===== src/rtl/fetch_ctrl_pkg.sv =====
// Shared RV32I types for the fetch stage: PC mux select encoding,
// fetch sequencer state and the reset value of the instruction hold buffer.
package pcmux;
   typedef enum logic [1:0] {
      pc_plus4 = 2'b00,
      alu_out  = 2'b01,
      alu_mod2 = 2'b10
   } pcmux_sel_t;
endpackage

package rv32i_types;
   localparam logic [31:0] NOP_INSTR = 32'h0000_0013;  // addi x0, x0, 0

   typedef enum logic [1:0] {
      IDLE   = 2'b00,
      BUSY   = 2'b01,
      HOLD   = 2'b10,
      SQUASH = 2'b11
   } fetch_state_t;
endpackage


===== src/rtl/fetch_ctrl.sv =====
// Instruction-fetch sequencer: issues imem reads, drives PC load/mux select,
// buffers an instruction across decode stalls and squashes fetches on redirect.
module fetch_ctrl #(
   parameter logic [31:0] NOP_INSTR = 32'h0000_0013
) (
   input  logic               clk,
   input  logic               rst,
   input  logic [31:0]        pc_i,
   input  logic [31:0]        imem_rdata_i,
   input  logic               imem_resp_i,
   input  logic               stall_i,
   input  logic               redirect_i,
   input  pcmux::pcmux_sel_t  redirect_sel_i,
   output logic               imem_read_o,
   output logic [31:0]        imem_addr_o,
   output logic               load_pc_o,
   output pcmux::pcmux_sel_t  pcmux_sel_o,
   output logic               instr_valid_o,
   output logic [31:0]        instr_o,
   output logic [31:0]        instr_pc_o
);
   import pcmux::*;
   import rv32i_types::*;

   fetch_state_t state, state_nxt;
   logic [31:0]  addr_q, addr_nxt;
   logic [31:0]  instr_q, instr_nxt;
   logic         accept;

   always_ff @(posedge clk or negedge rst) begin
      if (!rst) begin
         state   <= IDLE;
         addr_q  <= 32'h0;
         instr_q <= NOP_INSTR;
      end else begin
         state   <= state_nxt;
         addr_q  <= addr_nxt;
         instr_q <= instr_nxt;
      end
   end

   // Redirect masks validity, so a redirect cycle never hands IF/ID an instruction.
   always_comb begin
      imem_read_o   = (state == BUSY) || (state == SQUASH);
      imem_addr_o   = addr_q;
      instr_pc_o    = addr_q;
      instr_o       = (state == HOLD) ? instr_q : imem_rdata_i;
      instr_valid_o = !redirect_i &&
                      (((state == BUSY) && imem_resp_i) || (state == HOLD));
      accept        = instr_valid_o && !stall_i;
      load_pc_o     = redirect_i || accept;
      pcmux_sel_o   = redirect_i ? redirect_sel_i : pc_plus4;
   end

   always_comb begin
      state_nxt = state;
      addr_nxt  = addr_q;
      instr_nxt = instr_q;
      unique case (state)
         IDLE: begin
            if (!redirect_i) begin
               addr_nxt  = pc_i;
               state_nxt = BUSY;
            end
         end
         BUSY: begin
            if (redirect_i) begin
               // Without the response the read must still complete and be discarded.
               state_nxt = imem_resp_i ? IDLE : SQUASH;
            end else if (imem_resp_i) begin
               if (stall_i) begin
                  instr_nxt = imem_rdata_i;
                  state_nxt = HOLD;
               end else begin
                  addr_nxt  = pc_i + 32'd4;
               end
            end
         end
         HOLD: begin
            if (redirect_i) begin
               state_nxt = IDLE;
            end else if (!stall_i) begin
               addr_nxt  = pc_i + 32'd4;
               state_nxt = BUSY;
            end
         end
         SQUASH: begin
            if (imem_resp_i) state_nxt = IDLE;
         end
         default: state_nxt = IDLE;
      endcase
   end
endmodule


===== config.mk =====
export PLATFORM = ihp-sg13g2
export DESIGN_NAME = fetch_ctrl
export DESIGN_NICKNAME = d
export VERILOG_FILES = /design/src/rtl/fetch_ctrl_pkg.sv /design/src/rtl/fetch_ctrl.sv
export SDC_FILE = /design/constraint.sdc
export NUM_CORES = 1
export LEC_CHECK = 0
export BUFFER_PORTS_ARGS = -buffer_cell sg13g2_buf_2
export CORE_MARGIN = 20
export CORE_UTILIZATION = 49
export CTS_CLUSTER_SIZE = 7
export DETAILED_ROUTE_END_ITERATION = 10
export PLACE_DENSITY_LB_ADDON = 0.12
export SLEW_MARGIN = 10
export SYNTH_ARGS = -nofsm -noshare
export SYNTH_HDL_FRONTEND = slang
export SYNTH_SLANG_ARGS = --single-unit

===== constraint.sdc =====
create_clock -name clk -period 1.4 [get_ports clk]
set_input_delay 0.14 -clock clk [delete_from_list [all_inputs] [get_ports clk]]
set_output_delay 0.14 -clock clk [all_outputs]
set_load 0.01 [all_outputs]

==> reports/results.ini <==
[sta]
finalHoldViolCount=0
setup_violations=0
setup_slack_ns=0.0486
slew_headroom=0.901
drv_fanout=1
fmax_mhz=740
rsz0062_at_grt=yes
worst_slew_pin_slew_ns=0.249
period_share=0.965
finalMaxSlewViolations=0
final.min_clock_period_ns=1.35
skew_ns=0.00238

[floorplanning]
initial_core_util=0.517
die_y_microns=155
die_w_microns=155
dieArea_sq_um=24200
rows=29
taps=0
io_pins=172
core_area_sq_um=12600

[critical_path]
worst_setup_path_start_kind=register
path_class=register to output pin
worstRegToRegCells=7
reg2reg_slack_ns=0.13
r2r-end=imem_addr_o[14]$_DFFE_PN0P_
reg2reg_from=state[1]$_DFFE_PN0P_
arrival_ns=1.21
worstPathMaxFanout=8
critPathCaptureType=output pin
worstPathRequired_ns=1.26

[grt]
grt-ovfl-total=0
grt_antenna_before_repair=0
grt_max_degree=17
track_usage=0.0854
grt_pass1_vias=3358
grt_pass1_wl_microns=23000

[placed_design]
dp_worst_setup_slack_ns=0.0211
portBuffers=171
hpwl_microns=12300
gp_congestion=0.567

[layout]
drive_gt1_frac=0.367
num_antenna_cells=0
final_nets=629
synthToLayoutAreaGrowth_pct=36.3

[logic_synthesis]
synth_top_cell_by_area=dfrbpq_1
ys_ff_latch=66
ys_types=24
synth_top_area_frac=0.495
syn_area_per_cell_sq_um=18.2
syn_inst=358
synthesis.nets=429
ys_top_cells_by_area=dfrbpq_1 (50%), mux2_1 (17%), buf_1 (5.1%)
ys_seq_area_frac=0.495
yosysWarnings=1
syn_area_sq_um=6530

[clock_network]
clockRootBuffer=buf_4
insertion_delay_ns=0.33
cts_sinks=66
cts_buffers=17
cts.path.max_buffers=2
clk_pin_slew_ns=0.03
cts_tree=built
cts-htree-levels=4

[power]
clockPowerShare=0.230
p_seq_frac=0.553
switching_power_mw=1.39
power_mw=6.29
internal_power_mw=4.90
p_sw_frac=0.220
power_frac_comb=0.217
p_leak_nw=305
vdd_drop_max_uv=7050
cellPowerDensity_nw_per_um2=707

[routing]
drtIter0Drc=137
wl_microns=15400
num_vias=3092
routed_via_density=5.42
first_pass_iters=4
wl_per_cell_microns=26.9
ant_nets=0
drc=0

[run_status]
outcome=finished, violations left
violations=fanout limit

[hold_path]
whs_path_depth=2
hp-start=imem_rdata_i[17]
hp-class=input port to register
whs_endpoint=instr_q[17]$_DFFE_PN0P_

[flow_run]
drv_cap=0

==> power groups by stage <==
stage	logic (mW)	registers, mW	clock network [mW]
after global placement	1.31	3.48	0
after detailed placement	1.33	3.50	0
after CTS	1.36	3.48	1.47
after global routing	1.50	3.52	1.54
after floorplan	0.694	3.49	0
final	1.36	3.48	1.45
==> cells by family (layout without fill, tap and decap cells) <==
family	Yosys count	after routing	synth area share
flops	66	66	0.495
simple gates	98	98	0.134
mux	62	62	0.172
compound gates	42	42	0.0595
buf+inv	59	271	0.0698
xor+xnor	31	31	0.0689
==> final cells by class <==
class / instances / area [sq um]
clock inverters: 14 / 76.2
fillers: 583 / 3730
inverters: 7 / 38.1
repair buffers: 233 / 2310
flip-flops and latches: 66 / 3240
multi-input cells: 233 / 2850
clock buffers: 17 / 392
==> worst max-delay path, stage by stage (launching register included) <==
cell and delay [ns]:
dfrbpq_2 0.20, buf_8 0.08, nand2b_2 0.09, buf_4 0.12, buf_4 0.13, mux2_1 0.18
buf_2 0.09
==> layer usage <==
metal   wire length [microns]  vias to the layer above  track usage
Metal1                      -                     1674            -
Metal2                   8490                     1403        0.216
Metal3                   6810                       15        0.135
Metal4                     53                        0            0
Metal5                      0                        -            0
==> state kept, by name, indices dropped and copies added, names as in the netlist <==
name and count:
imem_addr_o 32, instr_q 32, state 2
==> synth_stat cells <==
cell / instances
buf_8: 2
a21o_1: 2
nand2_1: 13
buf_1: 46
or3_1: 1
xor2_1: 12
and3_1: 2
inv_1: 7
nor4_1: 8
and4_1: 4
buf_2: 4
a21oi_1: 33
nor2b_1: 2
nand3_1: 6
nand2b_1: 2
dfrbpq_1: 66
and2_1: 5
o21ai_1: 7
nand4_1: 11
xnor2_1: 19
and4_2: 1
mux2_1: 62
nor3_1: 7
nor2_1: 36
==> stage by stage <==
step,instances,area [sq um],hold slack (ns),TNS [ns],utilization
floorplan,358,6530,0.212,0,-
global placement,523,8100,0.292,0,0.642
detailed placement,523,8100,0.290,0,0.642
CTS,564,8750,0.000101,0,0.693
global route,570,8900,0.0000797,-0.197,0.705
finish,570,8900,0.0134,0,0.705
==> layout by cell type, fill, tap and decap left out, types with 11 or more instances in the layout <==
cell / n
nor2_1: 36
dlygate4sd3_1: 15
nand4_1: 11
nand2_1: 13
buf_2: 174
buf_8: 23
inv_1: 21
a21oi_1: 32
xnor2_1: 19
mux2_1: 62
xor2_1: 12
buf_1: 30
dfrbpq_1: 65
==> repair_timing <==
action | CTS | global route
setup endpoints to repair | 26 | 35
hold buffers | 10 | 5
setup buffers | 0 | 1
resized for setup | 7 | 8
pin swaps | 0 | 2
hold endpoints to repair | 10 | 5
==> worst max-delay path by stage <==
stage / start / to / slack [ns] / depth (start not counted)
finish: state[0]$_DFFE_PN0P_ / instr_o[18] / 0.05 / 6
global route: state[0]$_DFFE_PN0P_ / instr_o[18] / -0.02 / 6
CTS: state[0]$_DFFE_PN0P_ / instr_o[15] / 0.01 / 6
detailed placement: state[1]$_DFFE_PN0P_ / imem_addr_o[14]$_DFFE_PN0P_ / 0.02 / 6
global placement: state[1]$_DFFE_PN0P_ / imem_addr_o[15]$_DFFE_PN0P_ / 0.07 / 6
floorplan: state[0]$_DFFE_PN0P_ / imem_addr_o[12]$_DFFE_PN0P_ / 0.18 / 6
(Power assumes the default switching activity.)
